==> src/rtl/bird_pkg.sv <==
// ============================================================================
//  Module      : bird_pkg
//  Description : Shared definitions for the bird control FSM and the bird
//                datapath: 5-bit control state codes, sprite colours and the
//                sweep phase type used by the sprite sweeper.
//  Revision    : 1.0 - initial release
// ============================================================================
`default_nettype none

package bird_pkg;

  // Control FSM state codes (5-bit, shared with control_bird).
  localparam logic [4:0] B_START     = 5'd0;
  localparam logic [4:0] B_RAISING   = 5'd1;
  localparam logic [4:0] B_FALLING   = 5'd2;
  localparam logic [4:0] B_STOP      = 5'd3;
  localparam logic [4:0] B_DRAW      = 5'd4;
  localparam logic [4:0] B_UPDATE_VY = 5'd11;
  localparam logic [4:0] B_UPDATE    = 5'd14;
  localparam logic [4:0] B_DEL       = 5'd15;

  // Pixel colours.
  localparam logic [2:0] C_BIRD_COL = 3'b110;
  localparam logic [2:0] C_BG_COL   = 3'b000;

  // Which half of the per-frame sweep a pixel belongs to.
  typedef enum logic [0:0] {
    PH_ERASE = 1'b0,
    PH_DRAW  = 1'b1
  } sweep_phase_e;

endpackage : bird_pkg

`default_nettype wire

==> src/rtl/bird_datapath_if.sv <==
// ============================================================================
//  Module      : bird_datapath_if
//  Description : Bus between the bird control FSM (master) and the bird
//                datapath (slave).
//                state   : control FSM state, master -> slave
//                vga_x   : pixel column
//                vga_y   : pixel row
//                colour  : pixel colour
//                plot    : pixel write strobe
//                flag    : rise height reached
//                touched : screen edge hit (sticky)
//                bird_y  : current top row of the sprite
//  Revision    : 1.0 - initial release
// ============================================================================
`default_nettype none

interface bird_datapath_if;
  logic [4:0] state;
  logic [7:0] vga_x;
  logic [6:0] vga_y;
  logic [2:0] colour;
  logic       plot;
  logic       flag;
  logic       touched;
  logic [6:0] bird_y;

  modport master (
    output state,
    input  vga_x, vga_y, colour, plot, flag, touched, bird_y
  );

  modport slave (
    input  state,
    output vga_x, vga_y, colour, plot, flag, touched, bird_y
  );
endinterface : bird_datapath_if

`default_nettype wire

==> src/rtl/bird_sprite_sweep.sv <==
// ============================================================================
//  Module      : bird_sprite_sweep
//  Description : Per-frame sprite sweep counter. While i_run is high it issues
//                one pixel index per cycle: first SIZE*SIZE erase offsets,
//                then SIZE*SIZE draw offsets, then idles. The count restarts
//                on the first cycle of every run; dropping i_run aborts it.
//  Ports       : clk, reset  - clock, synchronous active-high reset
//                i_run       - sweep enable (control in DRAW)
//                o_active    - a pixel is issued this cycle
//                o_phase     - erase or draw half of the sweep
//                o_dx, o_dy  - pixel offset within the sprite
//                o_done      - all pixels of the current/last run issued
//  Revision    : 1.0 - initial release
// ============================================================================
`default_nettype none

module bird_sprite_sweep
  import bird_pkg::*;
#(
  parameter int SIZE = 4
) (
  input  wire logic         clk,
  input  wire logic         reset,
  input  wire logic         i_run,
  output logic              o_active,
  output sweep_phase_e      o_phase,
  output logic [7:0]        o_dx,
  output logic [6:0]        o_dy,
  output logic              o_done
);

  localparam int KW = $clog2(2 * SIZE * SIZE + 1);
  localparam logic [KW-1:0] c_size  = KW'(SIZE);
  localparam logic [KW-1:0] c_area  = KW'(SIZE * SIZE);
  localparam logic [KW-1:0] c_total = KW'(2 * SIZE * SIZE);

  logic [KW-1:0] r_k;
  logic          r_run_d;
  logic          r_done;
  logic [KW-1:0] w_k;
  logic [KW-1:0] w_idx;

  always_comb begin
    // First cycle of a run always starts at index 0, whatever r_k holds.
    w_k      = r_run_d ? r_k : '0;
    o_active = i_run && (w_k < c_total);
    o_phase  = (w_k >= c_area) ? PH_DRAW : PH_ERASE;
    w_idx    = (o_phase == PH_DRAW) ? (w_k - c_area) : w_k;
    o_dx     = 8'(w_idx % c_size);
    o_dy     = 7'(w_idx / c_size);
    o_done   = r_done;
  end

  always_ff @(posedge clk) begin
    if (reset) begin
      r_k     <= '0;
      r_run_d <= 1'b0;
      r_done  <= 1'b0;
    end else begin
      r_run_d <= i_run;
      if (o_active) begin
        r_k <= w_k + 1'b1;
      end
      if (o_active && (w_k == c_total - 1'b1)) begin
        r_done <= 1'b1;
      end else if (i_run && !r_run_d) begin
        r_done <= 1'b0;
      end
    end
  end

endmodule : bird_sprite_sweep

`default_nettype wire

==> src/rtl/bird_datapath.sv <==
// ============================================================================
//  Module      : bird_datapath
//  Description : Bird datapath behind the bird control FSM. Owns bird row and
//                vertical velocity, erases/draws the sprite each frame over
//                the VGA pixel port, and reports flag (rise height reached)
//                and touched (screen edge hit, sticky).
//  Ports       : clk    - system clock
//                reset  - synchronous, active-high
//                bus    - bird_datapath_if.slave (state in; vga_x, vga_y,
//                         colour, plot, flag, touched, bird_y out)
//  Config      : BIRD_CEIL_HIT_EN - when defined, hitting the ceiling also
//                sets touched. Default: ceiling only clamps and forces flag.
//  Revision    : 1.0 - initial release
// ============================================================================
`default_nettype none

module bird_datapath
  import bird_pkg::*;
#(
  parameter int         X_POS       = 20,
  parameter int         SIZE        = 4,
  parameter int         Y_START     = 60,
  parameter int         SCREEN_H    = 120,
  parameter int         RISE_HEIGHT = 16,
  parameter int         FLAP_VY     = -3,
  parameter int         GRAVITY     = 1,
  parameter int         MAX_VY      = 4,
  parameter logic [2:0] BIRD_COL    = C_BIRD_COL,
  parameter logic [2:0] BG_COL      = C_BG_COL
) (
  input  wire logic   clk,
  input  wire logic   reset,
  bird_datapath_if.slave bus
);

  localparam logic [7:0]        c_x_pos   = 8'(X_POS);
  localparam logic [6:0]        c_y_start = 7'(Y_START);
  localparam logic [6:0]        c_floor_y = 7'(SCREEN_H - SIZE);
  localparam logic signed [7:0] c_floor_s = 8'(SCREEN_H - SIZE);
  localparam logic signed [7:0] c_rise    = 8'(RISE_HEIGHT);
  localparam logic signed [7:0] c_flap_vy = 8'(FLAP_VY);
  localparam logic signed [7:0] c_gravity = 8'(GRAVITY);
  localparam logic signed [7:0] c_max_vy  = 8'(MAX_VY);

  // Bird state
  logic [6:0]        r_y;
  logic signed [7:0] r_vy;
  logic [6:0]        r_drawn_y;
  logic [4:0]        r_mode;
  logic [6:0]        r_anchor_y;
  logic              r_anchor_v;
  logic              r_flag;
  logic              r_touched;
  logic              r_ceil;

  // Registered pixel port
  logic [7:0]        r_vga_x;
  logic [6:0]        r_vga_y;
  logic [2:0]        r_colour;
  logic              r_plot;

  // Sweep
  logic              w_sw_active;
  sweep_phase_e      w_sw_phase;
  logic [7:0]        w_sw_dx;
  logic [6:0]        w_sw_dy;
  logic              w_sw_done;

  // Position/velocity arithmetic
  logic signed [7:0] w_ny;
  logic              w_ny_neg;
  logic              w_ny_floor;
  logic signed [7:0] w_climb;
  logic signed [7:0] w_vy_inc;
  logic signed [7:0] w_vy_fall;
  logic              w_load_mode;

  bird_sprite_sweep #(
    .SIZE (SIZE)
  ) u_sweep (
    .clk      (clk),
    .reset    (reset),
    .i_run    (bus.state == B_DRAW),
    .o_active (w_sw_active),
    .o_phase  (w_sw_phase),
    .o_dx     (w_sw_dx),
    .o_dy     (w_sw_dy),
    .o_done   (w_sw_done)
  );

  always_comb begin
    // Row 0..116 plus velocity -3..4 always fits in 8-bit signed.
    w_ny        = $signed({1'b0, r_y}) + r_vy;
    w_ny_neg    = (w_ny < 0);
    w_ny_floor  = (w_ny > c_floor_s);
    w_climb     = $signed({1'b0, r_anchor_y}) - $signed({1'b0, r_y});
    w_vy_inc    = r_vy + c_gravity;
    w_vy_fall   = (w_vy_inc > c_max_vy) ? c_max_vy : w_vy_inc;
    w_load_mode = (bus.state == B_START) || (bus.state == B_RAISING) ||
                  (bus.state == B_FALLING);
  end

  // Pixel port: the pixel issued this cycle appears on the port next cycle.
  // Any cycle without an issued pixel (abort, idle, other states) drops plot.
  always_ff @(posedge clk) begin
    if (reset) begin
      r_vga_x  <= '0;
      r_vga_y  <= '0;
      r_colour <= '0;
      r_plot   <= 1'b0;
    end else begin
      r_plot <= w_sw_active;
      if (w_sw_active) begin
        r_vga_x <= c_x_pos + w_sw_dx;
        if (w_sw_phase == PH_DRAW) begin
          r_vga_y  <= r_y + w_sw_dy;
          r_colour <= BIRD_COL;
        end else begin
          r_vga_y  <= r_drawn_y + w_sw_dy;
          r_colour <= BG_COL;
        end
      end
    end
  end

  always_ff @(posedge clk) begin
    if (reset) begin
      r_y        <= c_y_start;
      r_vy       <= '0;
      r_drawn_y  <= c_y_start;
      r_mode     <= B_START;
      r_anchor_y <= '0;
      r_anchor_v <= 1'b0;
      r_flag     <= 1'b0;
      r_touched  <= 1'b0;
      r_ceil     <= 1'b0;
    end else begin
      if (w_load_mode) begin
        r_mode <= bus.state;
      end
      case (bus.state)
        B_START: begin
          r_y        <= c_y_start;
          r_vy       <= '0;
          r_flag     <= 1'b0;
          r_touched  <= 1'b0;
          r_anchor_v <= 1'b0;
          r_ceil     <= 1'b0;
        end
        B_DEL: begin
          // An aborted sweep left the old sprite partly on screen, so the
          // next erase must still target the old row.
          if (w_sw_done) begin
            r_drawn_y <= r_y;
          end
        end
        B_UPDATE: begin
          r_ceil <= w_ny_neg;
          if (w_ny_neg) begin
            r_y <= '0;
`ifdef BIRD_CEIL_HIT_EN
            r_touched <= 1'b1;
`endif
          end else if (w_ny_floor) begin
            r_y       <= c_floor_y;
            r_touched <= 1'b1;
          end else begin
            r_y <= w_ny[6:0];
          end
          // Anchor marks the row where the current climb started.
          if (r_mode == B_RAISING) begin
            if (!r_anchor_v) begin
              r_anchor_y <= r_y;
              r_anchor_v <= 1'b1;
            end
          end else begin
            r_anchor_v <= 1'b0;
          end
        end
        B_UPDATE_VY: begin
          case (r_mode)
            B_RAISING: r_vy <= c_flap_vy;
            B_FALLING: r_vy <= w_vy_fall;
            B_START:   r_vy <= '0;
            default:   r_vy <= r_vy;
          endcase
          // A ceiling clamp while climbing also raises flag so control
          // turns the bird around.
          r_flag <= (r_mode == B_RAISING) &&
                    ((r_anchor_v && (w_climb >= c_rise)) || r_ceil);
        end
        default: begin
        end
      endcase
    end
  end

  assign bus.vga_x   = r_vga_x;
  assign bus.vga_y   = r_vga_y;
  assign bus.colour  = r_colour;
  assign bus.plot    = r_plot;
  assign bus.flag    = r_flag;
  assign bus.touched = r_touched;
  assign bus.bird_y  = r_y;

endmodule : bird_datapath

`default_nettype wire

==> src/flat_wrapper.sv <==
// flat-port wrapper written by rule: the top's interface ports become plain ports
module bird_datapath_flat import bird_pkg::*;
#(
  parameter int         X_POS       = 20,
  parameter int         SIZE        = 4,
  parameter int         Y_START     = 60,
  parameter int         SCREEN_H    = 120,
  parameter int         RISE_HEIGHT = 16,
  parameter int         FLAP_VY     = -3,
  parameter int         GRAVITY     = 1,
  parameter int         MAX_VY      = 4,
  parameter logic [2:0] BIRD_COL    = C_BIRD_COL,
  parameter logic [2:0] BG_COL      = C_BG_COL
)
  (clk, reset, bus_state, bus_vga_x, bus_vga_y, bus_colour, bus_plot, bus_flag, bus_touched, bus_bird_y);
  bird_datapath_if bus_i ();
  input  wire logic clk;
  input  wire logic reset;
  input wire logic [$bits(bus_i.state)-1:0] bus_state;
  output wire logic [$bits(bus_i.vga_x)-1:0] bus_vga_x;
  output wire logic [$bits(bus_i.vga_y)-1:0] bus_vga_y;
  output wire logic [$bits(bus_i.colour)-1:0] bus_colour;
  output wire logic [$bits(bus_i.plot)-1:0] bus_plot;
  output wire logic [$bits(bus_i.flag)-1:0] bus_flag;
  output wire logic [$bits(bus_i.touched)-1:0] bus_touched;
  output wire logic [$bits(bus_i.bird_y)-1:0] bus_bird_y;
  assign bus_i.state = bus_state;
  assign bus_vga_x = bus_i.vga_x;
  assign bus_vga_y = bus_i.vga_y;
  assign bus_colour = bus_i.colour;
  assign bus_plot = bus_i.plot;
  assign bus_flag = bus_i.flag;
  assign bus_touched = bus_i.touched;
  assign bus_bird_y = bus_i.bird_y;
  bird_datapath #(.X_POS(X_POS), .SIZE(SIZE), .Y_START(Y_START), .SCREEN_H(SCREEN_H), .RISE_HEIGHT(RISE_HEIGHT), .FLAP_VY(FLAP_VY), .GRAVITY(GRAVITY), .MAX_VY(MAX_VY), .BIRD_COL(BIRD_COL), .BG_COL(BG_COL)) u_core (.clk(clk), .reset(reset), .bus(bus_i));
endmodule
==> config.mk <==
export PLATFORM = asap7
export DESIGN_NAME = bird_datapath_flat
export DESIGN_NICKNAME = d
export VERILOG_FILES = /design/src/rtl/bird_pkg.sv /design/src/rtl/bird_datapath_if.sv /design/src/rtl/bird_sprite_sweep.sv /design/src/rtl/bird_datapath.sv /design/src/flat_wrapper.sv
export SDC_FILE = /design/constraint.sdc
export NUM_CORES = 1
export LEC_CHECK = 0
export BUFFER_PORTS_ARGS = -buffer_cell BUFx2_ASAP7_75t_R
export CAP_MARGIN = 20
export CORE_AREA = 0.8 0.8 10.5 10.7
export CORNER = WC
export CTS_BUF_LIST = BUFx8_ASAP7_75t_R BUFx16f_ASAP7_75t_R
export DETAILED_ROUTE_END_ITERATION = 7
export DIE_AREA = 0 0 11.3 11.5
export GPL_TIMING_DRIVEN = 0
export PLACE_DENSITY = 0.8
export REMOVE_ABC_BUFFERS = 1
export SLEW_MARGIN = 40
export SYNTH_ARGS = -nofsm -noshare
export SYNTH_HDL_FRONTEND = slang
export SYNTH_SLANG_ARGS = --single-unit
==> constraint.sdc <==
# times in ps, capacitances in fF
create_clock -name clk -period 870 [get_ports clk]
set_input_delay 87 -clock clk [delete_from_list [all_inputs] [get_ports clk]]
set_output_delay 87 -clock clk [all_outputs]
set_load 5 [all_outputs]
==> asap7_excerpts/config.mk <==
# Excerpt of asap7/config.mk
# A value set with ?= is a default, which the design's own settings replace.
export DONT_USE_CELLS          = *x1p*_ASAP7* *xp*_ASAP7*
export DONT_USE_CELLS          += SDF* ICG*
export MIN_ROUTING_LAYER       ?= M2
export MIN_CLK_ROUTING_LAYER   ?= M4
export MAX_ROUTING_LAYER       ?= M7
==> asap7_excerpts/tech.lef <==
# Excerpt of asap7/lef/asap7_tech_1x_201209.lef
LAYER M1
  TYPE ROUTING ;
  DIRECTION VERTICAL ;
  PITCH 0.036 ;
  WIDTH 0.018 ;
END M1
LAYER M2
  TYPE ROUTING ;
  DIRECTION HORIZONTAL ;
  WIDTH 0.018 ;
  PITCH 0.045 0.036 ;
END M2
LAYER M3
  TYPE ROUTING ;
  DIRECTION VERTICAL ;
  PITCH 0.036 ;
  WIDTH 0.018 ;
END M3
LAYER M4
  TYPE ROUTING ;
  DIRECTION HORIZONTAL ;
  PITCH 0.048 ;
  WIDTH 0.024 ;
END M4
LAYER M5
  TYPE ROUTING ;
  DIRECTION VERTICAL ;
  PITCH 0.048 ;
  WIDTH 0.024 ;
END M5
LAYER M6
  TYPE ROUTING ;
  DIRECTION HORIZONTAL ;
  PITCH 0.064 ;
  WIDTH 0.032 ;
END M6
LAYER M7
  TYPE ROUTING ;
  DIRECTION VERTICAL ;
  PITCH 0.064 ;
  WIDTH 0.032 ;
  TYPE ROUTING ;
  DIRECTION VERTICAL ;
END M7
# Excerpt of asap7/lef/asap7sc7p5t_28_R_1x_220121a.lef
SITE asap7sc7p5t
  CLASS CORE ;
  SIZE 0.054 BY 0.270 ;
END asap7sc7p5t
==> asap7_excerpts/setRC.tcl <==
# Excerpt of asap7/setRC.tcl
# kohm/um and fF/um, for estimates until the routed wires are extracted.
set_layer_rc -layer M2 -resistance 4.62311E-02 -capacitance 1.84542E-01
set_layer_rc -layer M3 -resistance 3.63251E-02 -capacitance 1.53955E-01
set_layer_rc -layer M4 -resistance 2.03083E-02 -capacitance 1.89434E-01
set_layer_rc -layer M5 -resistance 1.93005E-02 -capacitance 1.71593E-01
set_layer_rc -layer M6 -resistance 1.18619E-02 -capacitance 1.76146E-01
set_layer_rc -layer M7 -resistance 1.25311E-02 -capacitance 1.47030E-01
set_wire_rc -signal -resistance 3.23151E-02 -capacitance 1.73323E-01
set_wire_rc -clock -resistance 5.13971E-02 -capacitance 1.44549E-01
==> asap7_excerpts/cells.lib <==
/* Parts of the Liberty data used for synthesis and timing (excerpt, values as in the source). It
   holds, for a selection of cell families, the type with the most total area after synthesis. Some
   cells of the worst setup path after layout are included. Delay tables are given for some arcs of
   that path, cut to the rows and columns near its slews and loads. Where several tables fit an
   arc's edges, the slowest sets its delay; tables that set no delay on this path are left out.
   Further tables are examples, with their first few index points only. Units and nominal
   conditions, the same in each file, are given once. Other cells, attributes and tables are
   omitted. */
/* asap7/lib/NLDM/asap7sc7p5t_AO_RVT_SS_nldm_211120.lib.gz */
library (asap7sc7p5t_AO_RVT_SS_nldm_211120) {
  delay_model : table_lookup;
  capacitive_load_unit (1,ff);
  leakage_power_unit : "1pW";
  time_unit : "1ps";
  voltage_unit : "1V";
  nom_temperature : 100;
  nom_voltage : 0.63;
  operating_conditions (PVT_0P63V_100C) {
    process : 1;
    temperature : 100;
    voltage : 0.63;
  }
  lu_table_template (delay_template_7x7_x1) {
    variable_1 : input_net_transition;
    variable_2 : total_output_net_capacitance;
  }
  cell (AO21x1_ASAP7_75t_R) {
    area : 0.08748;
    pin (Y) {
      direction : output;
      function : "(A1 * A2) + (B)";
      timing () {
        related_pin : "A2";
        timing_sense : positive_unate;
        timing_type : combinational;
        cell_fall (delay_template_7x7_x1) {
          index_1 ("40, 80, 160, 320");
          index_2 ("1.44, 2.88");
          values ( \
            "42.9665, 50.8931", \
            "51.1757, 59.4184", \
            "62.2124, 70.5925", \
            "76.9944, 85.8811" \
          );
        }
      }
    }
    pin (A1) {
      direction : input;
      capacitance : 0.514506;
    }
    pin (A2) {
      direction : input;
      capacitance : 0.528252;
    }
    pin (B) {
      direction : input;
      capacitance : 0.529141;
    }
  }
}
/* asap7/lib/NLDM/asap7sc7p5t_INVBUF_RVT_SS_nldm_220122.lib.gz */
library (asap7sc7p5t_INVBUF_RVT_SS_nldm_211120) {
  cell (BUFx2_ASAP7_75t_R) {
    area : 0.0729;
    leakage_power () {
      value : 1885.9;
    }
    pin (Y) {
      direction : output;
      function : "A";
    }
    pin (A) {
      direction : input;
      capacitance : 0.5065;
    }
  }
}
/* asap7/lib/NLDM/asap7sc7p5t_SEQ_RVT_SS_nldm_220123.lib */
library (asap7sc7p5t_SEQ_RVT_SS_nldm_220123) {
  power_lut_template (passive_power_template_7x1) {
    variable_1 : input_transition_time;
  }
  cell (DFFHQNx1_ASAP7_75t_R) {
    area : 0.2916;
    leakage_power () {
      value : 3148.24;
    }
    pin (QN) {
      direction : output;
      function : "IQN";
    }
    pin (CLK) {
      direction : input;
      capacitance : 0.446638;
      internal_power () {
        when : "(!D * !QN)";
        fall_power (passive_power_template_7x1) {
          index_1 ("5, 10");
          values ( \
            "0.451302, 0.449199" \
          );
        }
      }
    }
    pin (D) {
      direction : input;
      capacitance : 0.524726;
    }
    ff (IQN,IQNN) {
      clocked_on : "CLK";
      next_state : "!D";
    }
  }
}
/* asap7/lib/NLDM/asap7sc7p5t_SIMPLE_RVT_SS_nldm_211120.lib.gz */
library (asap7sc7p5t_SIMPLE_RVT_SS_nldm_211120) {
  lu_table_template (delay_template_7x7_x1) {
    variable_1 : input_net_transition;
    variable_2 : total_output_net_capacitance;
  }
  power_lut_template (power_template_7x7_x1) {
    variable_1 : input_transition_time;
    variable_2 : total_output_net_capacitance;
  }
  cell (FAx1_ASAP7_75t_R) {
    area : 0.20412;
    pin (CON) {
      direction : output;
      function : "(!A * !B) + (!A * !CI) + (!B * !CI)";
      timing () {
        related_pin : "CI";
        timing_sense : negative_unate;
        timing_type : combinational;
        when : "(A * !B)";
        cell_fall (delay_template_7x7_x1) {
          index_1 ("10, 20, 40, 80");
          index_2 ("0.72, 1.44, 2.88, 5.76");
          values ( \
            "21.6189, 28.1491, 41.0496, 66.4891", \
            "24.8813, 31.3667, 44.2687, 69.6948", \
            "31.6799, 38.2585, 50.8605, 76.6521", \
            "41.8858, 50.4605, 65.0699, 90.5809" \
          );
        }
      }
    }
    pin (SN) {
      direction : output;
      function : "(A * B * !CI) + (A * !B * CI) + (!A * B * CI) + (!A * !B * !CI)";
    }
    pin (A) {
      direction : input;
      capacitance : 1.68142;
    }
    pin (B) {
      direction : input;
      capacitance : 1.83977;
    }
    pin (CI) {
      direction : input;
      capacitance : 1.3961;
    }
  }
  cell (NAND2x1_ASAP7_75t_R) {
    area : 0.08748;
    leakage_power () {
      value : 1019.9;
    }
    pin (Y) {
      direction : output;
      function : "(!A) + (!B)";
      internal_power () {
        related_pin : "B";
        rise_power (power_template_7x7_x1) {
          index_1 ("5, 10");
          index_2 ("0.72, 1.44, 2.88");
          values ( \
            "0.154834, 0.159677, 0.1632", \
            "0.148475, 0.154539, 0.158739" \
          );
        }
      }
    }
    pin (A) {
      direction : input;
      capacitance : 0.924899;
    }
    pin (B) {
      direction : input;
      capacitance : 0.924444;
    }
  }
  cell (OR3x1_ASAP7_75t_R) {
    area : 0.08748;
    pin (Y) {
      direction : output;
      function : "(A) + (B) + (C)";
      timing () {
        related_pin : "C";
        timing_sense : positive_unate;
        timing_type : combinational;
        cell_fall (delay_template_7x7_x1) {
          index_1 ("20, 40, 80");
          index_2 ("0.72, 1.44");
          values ( \
            "46.2898, 51.8108", \
            "49.9615, 55.4759", \
            "55.8616, 61.5917" \
          );
        }
      }
    }
    pin (A) {
      direction : input;
      capacitance : 0.549179;
    }
    pin (B) {
      direction : input;
      capacitance : 0.510903;
    }
    pin (C) {
      direction : input;
      capacitance : 0.511424;
    }
  }
  cell (XOR2x2_ASAP7_75t_R) {
    area : 0.16038;
    pin (Y) {
      direction : output;
      function : "(A * !B) + (!A * B)";
      timing () {
        related_pin : "A";
        timing_sense : negative_unate;
        timing_type : combinational;
        when : "B";
        cell_rise (delay_template_7x7_x1) {
          index_1 ("5, 10, 20, 40");
          index_2 ("1.44, 2.88");
          values ( \
            "47.5605, 53.5612", \
            "49.1874, 55.1275", \
            "52.5122, 58.5064", \
            "58.6494, 64.6361" \
          );
        }
      }
    }
    pin (A) {
      direction : input;
      capacitance : 0.847255;
    }
    pin (B) {
      direction : input;
      capacitance : 0.901156;
    }
  }
}
======== Yosys cells after proc, flatten, opt, wreduce, memory -nomap -nowiden ========
Cells that the tools add are included.
storage, ports and cells
  register bits after elaboration ......... 65
  output and inout bits ................... 28
operators by class
  $add $sub $neg .......................... 8
  magnitude comparators ................... 6
  equality and inequality tests ........... 12
  mux-type cells .......................... 20
  bitwise logic cells ..................... 1
  reductions and logical operators ........ 18
operators with widths
  kind                                                         count
  case mux 8 bit (3 select lines)                              1
  2-to-1 mux 7 bit                                             3
  case mux 8 bit (2 select lines)                              1
  equality test 5 x 4 -> 1 bit (second input constant)         3
  adder 7 x 4 -> 7 bit                                         2
  case mux 7 bit (2 select lines)                              1
  2-to-1 mux 6 bit                                             2
  equality test 5 x 1 -> 1 bit (second input constant)         2
  equality test 5 x 2 -> 1 bit (second input constant)         2
  zero test 5 bit                                              2
  adder 8 x 2 -> 8 bit (second input constant)                 1
  adder 8 bit                                                  1
  >= comparator 8 x 6 -> 1 bit (second input constant)         1
  > comparator 8 x 4 -> 1 bit (second input constant)          1
  > comparator 8 bit (second input constant)                   1
  less-than comparator 8 x 1 -> 1 bit (second input constant)  1
  2-to-1 mux 8 bit                                             1
  case mux 1 bit (2 select lines)                              4
  subtractor 7 x 7 -> 8 bit                                    1
  adder 5 x 2 -> 6 bit (first input constant)                  1
  adder 6 x 1 -> 6 bit (second input constant)                 1
  equality test 6 x 5 -> 1 bit (second input constant)         1
  >= comparator 6 x 5 -> 1 bit (second input constant)         1
  less-than comparator 6 bit (second input constant)           1
  other kinds (14)                                             29

======== Depth between registers and ports, before layout ========
  word-level depth ........................ 6
  mapped depth ............................ 15
  mapped depth without buffers ............ 13

======== By module ========
A second synthesis with hierarchy kept.
second synthesis, totals
  cell total of the unflattened synthesis .. 480
  area, all modules ....................... 57.533 µm²
modules (own cells, without submodules)
  module             instances  cells each  area each (µm²)  seq. area each (µm²)
  bird_datapath      1          415         50.126           16.038
  bird_sprite_sweep  1          65          7.407            2.333

======== Least setup slack after synthesis ========
Ideal clock, no wire load.
  path type ............................... flip-flop to flip-flop
  from .................................... register u_core.u_sweep.r_k[5]
  to ...................................... register u_core.r_vga_y[5] (netlist: u_core.bus.vga_y[5])
  arrival ................................. 600.2 ps
  required time ........................... 842.4 ps
  slack ................................... 242.3 ps
  cell stages (with the launch flop) ...... 16
  buffers on the path ..................... 3
  period minus slack after synthesis ...... 627.7 ps
  cell sequence ........................... DFFHQNx1 BUFx2 AO21x1 BUFx2 AO21x1 OR3x1 INVx1 FAx1 INVx1 FAx1 INVx1 FAx1 OR2x2 XOR2x2 OA211x2 BUFx2
between the ends
  cells in the longest elaborated chain, start to end .. 6
RTL lines
  what                                            RTL line                                    source
  start: declaration                              bird_sprite_sweep.sv:37                     logic [KW-1:0] r_k;
  start signal: assignment                        bird_sprite_sweep.sv:62                     r_k <= w_k + 1'b1;
  2-to-1 mux 6 bit (*)                            bird_sprite_sweep.sv:45                     w_k = r_run_d ? r_k : '0;
  >= comparator 6 x 5 -> 1 bit                    bird_sprite_sweep.sv:47                     o_phase = (w_k >= c_area) ? PH_DRAW : PH_ERASE;
  2-to-1 mux 1 bit                                bird_sprite_sweep.sv:47
  2-to-1 mux 6 bit                                bird_sprite_sweep.sv:48                     w_idx = (o_phase == PH_DRAW) ? (w_k - c_area) : w_k;
  adder 7 x 4 -> 7 bit, on equally long branches  bird_datapath.sv:119, bird_datapath.sv:116
  2-to-1 mux 7 bit                                bird_datapath.sv:115                        if (w_sw_phase == PH_DRAW) begin
  end signal: assignment                          bird_datapath.sv:116                        r_vga_y <= r_y + w_sw_dy;
  end signal: assignment                          bird_datapath.sv:119                        r_vga_y <= r_drawn_y + w_sw_dy;
  end: declaration                                bird_datapath.sv:58                         logic [6:0] r_vga_y;
Every way passes the cells marked *; elsewhere a longest branch is shown, timed or not.
A chain may end at the register's enable or synchronous reset.

======== Worst setup path after layout ========
  from .................................... register u_core.u_sweep.r_run_d
  to ...................................... register u_core.r_vga_y[5] (netlist: u_core.bus.vga_y[5])
between the ends
  cells in the longest elaborated chain, start to end .. 6
RTL lines
  what                                            RTL line                                    source
  start: declaration                              bird_sprite_sweep.sv:38                     logic r_run_d;
  start signal: assignment                        bird_sprite_sweep.sv:60                     r_run_d <= i_run;
  2-to-1 mux 6 bit (*)                            bird_sprite_sweep.sv:45
  >= comparator 6 x 5 -> 1 bit                    bird_sprite_sweep.sv:47
  2-to-1 mux 1 bit                                bird_sprite_sweep.sv:47
  2-to-1 mux 6 bit                                bird_sprite_sweep.sv:48
  adder 7 x 4 -> 7 bit, on equally long branches  bird_datapath.sv:119, bird_datapath.sv:116
  2-to-1 mux 7 bit                                bird_datapath.sv:115
Marks and branches as above.

======== Use of the excerpt's cells after synthesis ========
cells by type
  cell              count  area of all instances (µm²)
  DFFHQNx1          58     16.913
  NAND2x1           47     4.112
  BUFx2             52     3.791
  AO21x1            28     2.449
  OR3x1             23     2.012
  FAx1              4      0.816
  XOR2x2            4      0.642
  other types (31)  243    23.503
  total             459    54.238

======== Cell delays on the worst setup path of the routed design ========
Loads are pin plus wire capacitance. Wire resistance can move a delay away from a plain table lookup.
start of the path
  path type ............................... flip-flop to flip-flop
  clock arrival at the launching flip-flop .. 74.2 ps
arcs
  cell      timing arc  edge in and out  wire delay to the input (ps)  input transition (ps)  load capacitance (fF)  cell delay (ps)  output arrival (ps)
  DFFHQNx2  CLK->QN     rise->fall       0.0                           22.8                   13.33                  144.0            218.3
  AO21x1    B->Y        fall->fall       1.8                           103.9                  8.78                   91.7             311.8
  AO21x1    A2->Y       fall->fall       0.8                           100.2                  1.90                   56.5             369.1
  OR3x1     C->Y        fall->fall       0.3                           29.5                   0.62                   47.3             416.7
  INVx1     A->Y        fall->rise       0.0                           20.0                   1.50                   20.3             437.0
  FAx1      CI->CON     rise->fall       0.1                           27.0                   0.65                   26.7             463.8
  INVx1     A->Y        fall->rise       0.0                           38.5                   1.42                   26.1             490.0
  FAx1      CI->CON     rise->fall       0.1                           30.5                   0.61                   27.5             517.5
  INVx1     A->Y        fall->rise       0.0                           37.6                   1.50                   26.4             544.0
  FAx1      CI->CON     rise->fall       0.1                           31.4                   2.02                   40.4             584.5
  OR2x2     A->Y        fall->fall       0.1                           57.0                   0.91                   45.6             630.2
  XOR2x2    A->Y        fall->rise       0.1                           15.6                   0.52                   47.2             677.5
  OA211x2   A2->Y       rise->rise       0.0                           13.7                   0.61                   36.0             713.5
at the end point
  arrival ................................. 713.5 ps
  required time ........................... 924.6 ps
  slack ................................... 211.1 ps

==> impl_metrics.prom <==
# TYPE chip_impl_metric gauge
chip_impl_info{name="cpMaxStageDelayCell",value="DFFHQNx2"} 1
chip_impl_metric{name="drc",unit=""} 0
chip_impl_metric{name="grt_max_degree",unit=""} 23
chip_impl_metric{name="floorplan.rows",unit=""} 36
chip_impl_metric{name="layout_cell_share_with_drive_strength_beyond_1",unit=""} 0.343
chip_impl_metric{name="ctsHoldBuffers",unit=""} 0
chip_impl_metric{name="finalHoldViolCount",unit=""} 0
chip_impl_metric{name="max_freq",unit="MHz"} 1520
chip_impl_info{name="hold_path_class",value="input pin to register"} 1
chip_impl_metric{name="floorplan.initialDensity",unit=""} 0.577
chip_impl_metric{name="antenna_cells",unit=""} 0
chip_impl_info{name="r2r-start",value="u_core.u_sweep.r_run_d"} 1
chip_impl_metric{name="total_die_area",unit="sq um"} 130
chip_impl_metric{name="tritoncts.num_buffers",unit=""} 9
chip_impl_info{name="hold_end",value="u_core.r_mode[1]"} 1
chip_impl_metric{name="timing.reg2reg.worst_path_depth",unit=""} 12
chip_impl_metric{name="die_x",unit="microns"} 11.3
chip_impl_info{name="critPathLaunchType",value="register"} 1
chip_impl_metric{name="worst_hold_path.num_cells",unit=""} 2
chip_impl_metric{name="critical_path_required",unit="ps"} 925
chip_impl_metric{name="cellPowerDensity",unit="nW/um^2"} 2500
chip_impl_metric{name="drt_wl_total",unit="microns"} 929
chip_impl_metric{name="post_synth_instance_area",unit="sq um"} 54.2
chip_impl_metric{name="first_iter_violations",unit=""} 83
chip_impl_metric{name="hold-worst-slack",unit="ps"} 71.9
chip_impl_metric{name="worst_ep_arrival_time",unit="ps"} 714
chip_impl_metric{name="die_height",unit="microns"} 11.5
chip_impl_metric{name="syn_inst",unit=""} 459
chip_impl_metric{name="drt_pass1_iterations",unit=""} 4
chip_impl_metric{name="vias",unit=""} 3698
chip_impl_metric{name="synthesis.area_per_instance",unit="sq um"} 0.118
chip_impl_metric{name="clock-skew-final",unit="ps"} 5.32
chip_impl_metric{name="num-nets-final",unit=""} 461
chip_impl_info{name="setup_repair_after_global_routing_missed_its_margin",value="no"} 1
chip_impl_metric{name="slew_violations",unit=""} 0
chip_impl_metric{name="finalWeightedCongestion",unit=""} 0.535
chip_impl_info{name="clock_tree.root_cell",value="BUFx8"} 1
chip_impl_metric{name="leakage_power",unit="nW"} 808
chip_impl_metric{name="postRouteAntennaNets",unit=""} 0
chip_impl_metric{name="post_cts_resize_count",unit=""} 0
chip_impl_metric{name="yosysWarnings",unit=""} 1
chip_impl_metric{name="drt-wirelength-per-cell",unit="microns"} 1.76
chip_impl_metric{name="h_tree_level_count",unit=""} 3
chip_impl_info{name="critPathLaunch",value="u_core.u_sweep.r_run_d"} 1
chip_impl_metric{name="clock_sink_count",unit=""} 58
chip_impl_metric{name="cts_buffer_depth",unit=""} 2
chip_impl_metric{name="clk_transition_reported_paths",unit="ps"} 23
chip_impl_metric{name="synth_seq_area_share",unit=""} 0.312
chip_impl_metric{name="placed_wire_length_estimate_after_detailed_placement",unit="microns"} 686
chip_impl_info{name="crit_chain",value="AO21x1 -> AO21x1 -> OR3x1 -> INVx1 -> FAx1 -> INVx1 -> FAx1 -> INVx1 -> FAx1 -> OR2x2 -> XOR2x2 -> OA211x2"} 1
chip_impl_metric{name="core-area",unit="sq um"} 94.0
chip_impl_metric{name="grt_overall_usage",unit=""} 0.0907
chip_impl_metric{name="worst-path-buf-inv",unit=""} 3
chip_impl_info{name="end_kind",value="register"} 1
chip_impl_metric{name="worst_ir_drop_vdd",unit="V"} 0.00104
chip_impl_metric{name="grt_pass1_vias",unit=""} 3457
chip_impl_metric{name="setup_tns",unit="ps"} 0
chip_impl_metric{name="buffer_ports.inserted",unit=""} 29
chip_impl_metric{name="slowest_delay",unit="ps"} 144
chip_impl_info{name="path_class",value="register to register"} 1
chip_impl_metric{name="setup_violations",unit=""} 0
chip_impl_metric{name="slew-limit-headroom",unit=""} 0.474
chip_impl_metric{name="critical_path.max_fanout",unit=""} 15
chip_impl_metric{name="minimum_period_implied_by_the_final_worst_setup_slack",unit="ps"} 659
chip_impl_metric{name="ys_types",unit=""} 38
chip_impl_metric{name="grt_first_pass_wirelength",unit="mm"} 1.53
chip_impl_metric{name="post-cts-setup-buffers",unit=""} 0
chip_impl_metric{name="area_growth",unit="%"} 5.72
chip_impl_metric{name="synth-seq-cells",unit=""} 58
chip_impl_info{name="min_delay_startpoint",value="bus_state[1]"} 1
chip_impl_metric{name="vias_per_cell",unit=""} 7.02
chip_impl_metric{name="grt_remaining_overflow",unit=""} 0
chip_impl_metric{name="post-route-period-util",unit=""} 0.757
chip_impl_metric{name="pin_count",unit=""} 35
chip_impl_metric{name="reg2reg_setup_slack",unit="ps"} 211
chip_impl_metric{name="maxCapViolations",unit=""} 0
chip_impl_metric{name="worst_skew_pair.late_latency",unit="ps"} 76
chip_impl_info{name="path_delay_family",value="compound AO/OA/AOI/OAI gates"} 1
chip_impl_info{name="regToRegEndpoint",value="u_core.bus.vga_y[5]"} 1
chip_impl_metric{name="timing_worst_slew_pin_value",unit="ps"} 168
chip_impl_info{name="status",value="complete, no violations"} 1
chip_impl_info{name="cts_tree",value="built"} 1
[kinds of logic after synthesis]
logic type                 after synthesis  synth area share
and+or+nand+nor                        159             0.267
AOI/OAI and AO/OA                      111             0.229
buffers and inverters                  107             0.121
DFF                                     58             0.312
xor gates and xnor gates                17            0.0505
adders and majority gates                6            0.0199
other                                    1          0.000806
[worst max-delay path by stage]
stage                           to  cells past startpoint
2_1_floorplan  u_core.bus.vga_y[5]                     12
3_3_place_gp   u_core.bus.vga_y[5]                     12
3_5_place_dp   u_core.bus.vga_y[5]                     12
4_1_cts        u_core.bus.vga_y[5]                     12
5_1_grt        u_core.bus.vga_y[5]                     12
6_report       u_core.bus.vga_y[5]                     12
[synth_stat cells]
master     n  share of area
AO22x1     2         0.0048
OR2x2     12          0.019
OA222x2    1         0.0032
TIELOx1    1        0.00081
OA211x2   26          0.056
OR3x1     23          0.037
NAND3x1    2         0.0059
BUFx2     52          0.070
NAND2x1   47          0.076
AND5x1     2         0.0043
DFFHQNx1  58           0.31
AND4x1     7          0.013
FAx1       4          0.015
AO221x1    5          0.013
NOR3x1     1         0.0030
XNOR2x1    1         0.0032
MAJx2      2         0.0048
OAI21x1    5          0.011
XNOR2x2   12          0.035
XOR2x2     4          0.012
OA33x2     1         0.0027
BUFx6f     2         0.0054
OA22x2     3         0.0081
AOI211x1   1         0.0032
AOI22x1    1         0.0027
NOR2x1    26          0.042
AND3x1    10          0.016
BUFx4f     1         0.0022
AO31x2     1         0.0043
OR4x1      6          0.011
AOI21x1    9          0.019
OAI22x1    3         0.0081
OA21x2    25          0.047
AND2x2    19          0.031
AO21x1    28          0.045
INVx1     50          0.040
BUFx3      2         0.0032
OR5x1      4         0.0086
[cell usage in the layout, fill, tap and decap left out, types with 3 or more instances in the layout]
cell type / instances
BUFx2: 29
OR2x2: 12
OR5x1: 4
OAI21x1: 5
FAx1: 4
AO221x1: 5
DFFHQNx1: 57
OAI22x1: 3
INVx2: 3
OR3x1: 23
TIELOx1: 5
BUFx8: 9
XNOR2x2: 12
OA22x2: 3
AND2x2: 19
OR4x1: 6
XOR2x2: 4
INVx1: 50
OA211x2: 26
AND3x1: 10
OA21x2: 25
AOI21x1: 9
NOR2x1: 26
NAND2x1: 47
AND4x1: 7
AO21x1: 28
[registers in the layout, indices dropped and copies added (netlist names)]
signal                  count
u_core.bus.bird_y           7
u_core.bus.colour           1
u_core.bus.flag             1
u_core.bus.plot             1
u_core.bus.touched          1
u_core.bus.vga_x            3
u_core.bus.vga_y            7
u_core.r_anchor_v           1
u_core.r_anchor_y           7
u_core.r_ceil               1
u_core.r_drawn_y            7
u_core.r_mode               5
u_core.r_vy                 8
u_core.u_sweep.o_done       1
u_core.u_sweep.r_k          6
u_core.u_sweep.r_run_d      1
[final cells by class]
| type | instances | area (sq um) |
|---|---|---|
| repair buffers | 33 | 2.58 |
| multi-input cells | 293 | 30.7 |
| clock buffers | 11 | 2.22 |
| flip-flops and latches | 58 | 16.9 |
| clock inverters | 5 | 0.379 |
| fillers | 505 | 36.6 |
| inverters | 50 | 2.20 |
| well taps | 72 | 2.10 |
| tie cells | 5 | 0.219 |
[per-layer routing]
metal	vias up	part of all wire	routed length (microns)	track usage
M5	0	0.029	27	0.0306
M4	37	0.090	84	0.0221
M7	-	0	0	0
M3	226	0.51	474	0.186
M1	1485	-	-	-
M2	1950	0.37	343	0.203
M6	0	0	0	0
[worst register-to-register path, stage delays in order, from the launching register on]
cell and delay, ps:
DFFHQNx2 144, AO21x1 94, AO21x1 57, OR3x1 48, INVx1 20, FAx1 27
INVx1 26, FAx1 28, INVx1 26, FAx1 41, OR2x2 46, XOR2x2 47
OA211x2 36
[stage by stage]
stage                      util  worst slack, ps  total power [W]  cell area, sq um  cells
after floorplan               -              222        0.0000748              50.0    406
after global placement    0.577              179        0.0000774              54.3    507
after detailed placement  0.581              206        0.0000779              54.6    509
after CTS                 0.608              208         0.000144              57.2    525
after global routing      0.610              187         0.000146              57.3    527
final                     0.610              211         0.000143              57.3    527
[power by group]
group	internal [W]	switching, W
Combinational	0.00000424	0.00000670
Sequential	0.0000633	0.000000871
Clock	0.0000414	0.0000261
Total	0.000109	0.0000337
Power figures use the tool's default switching activity.
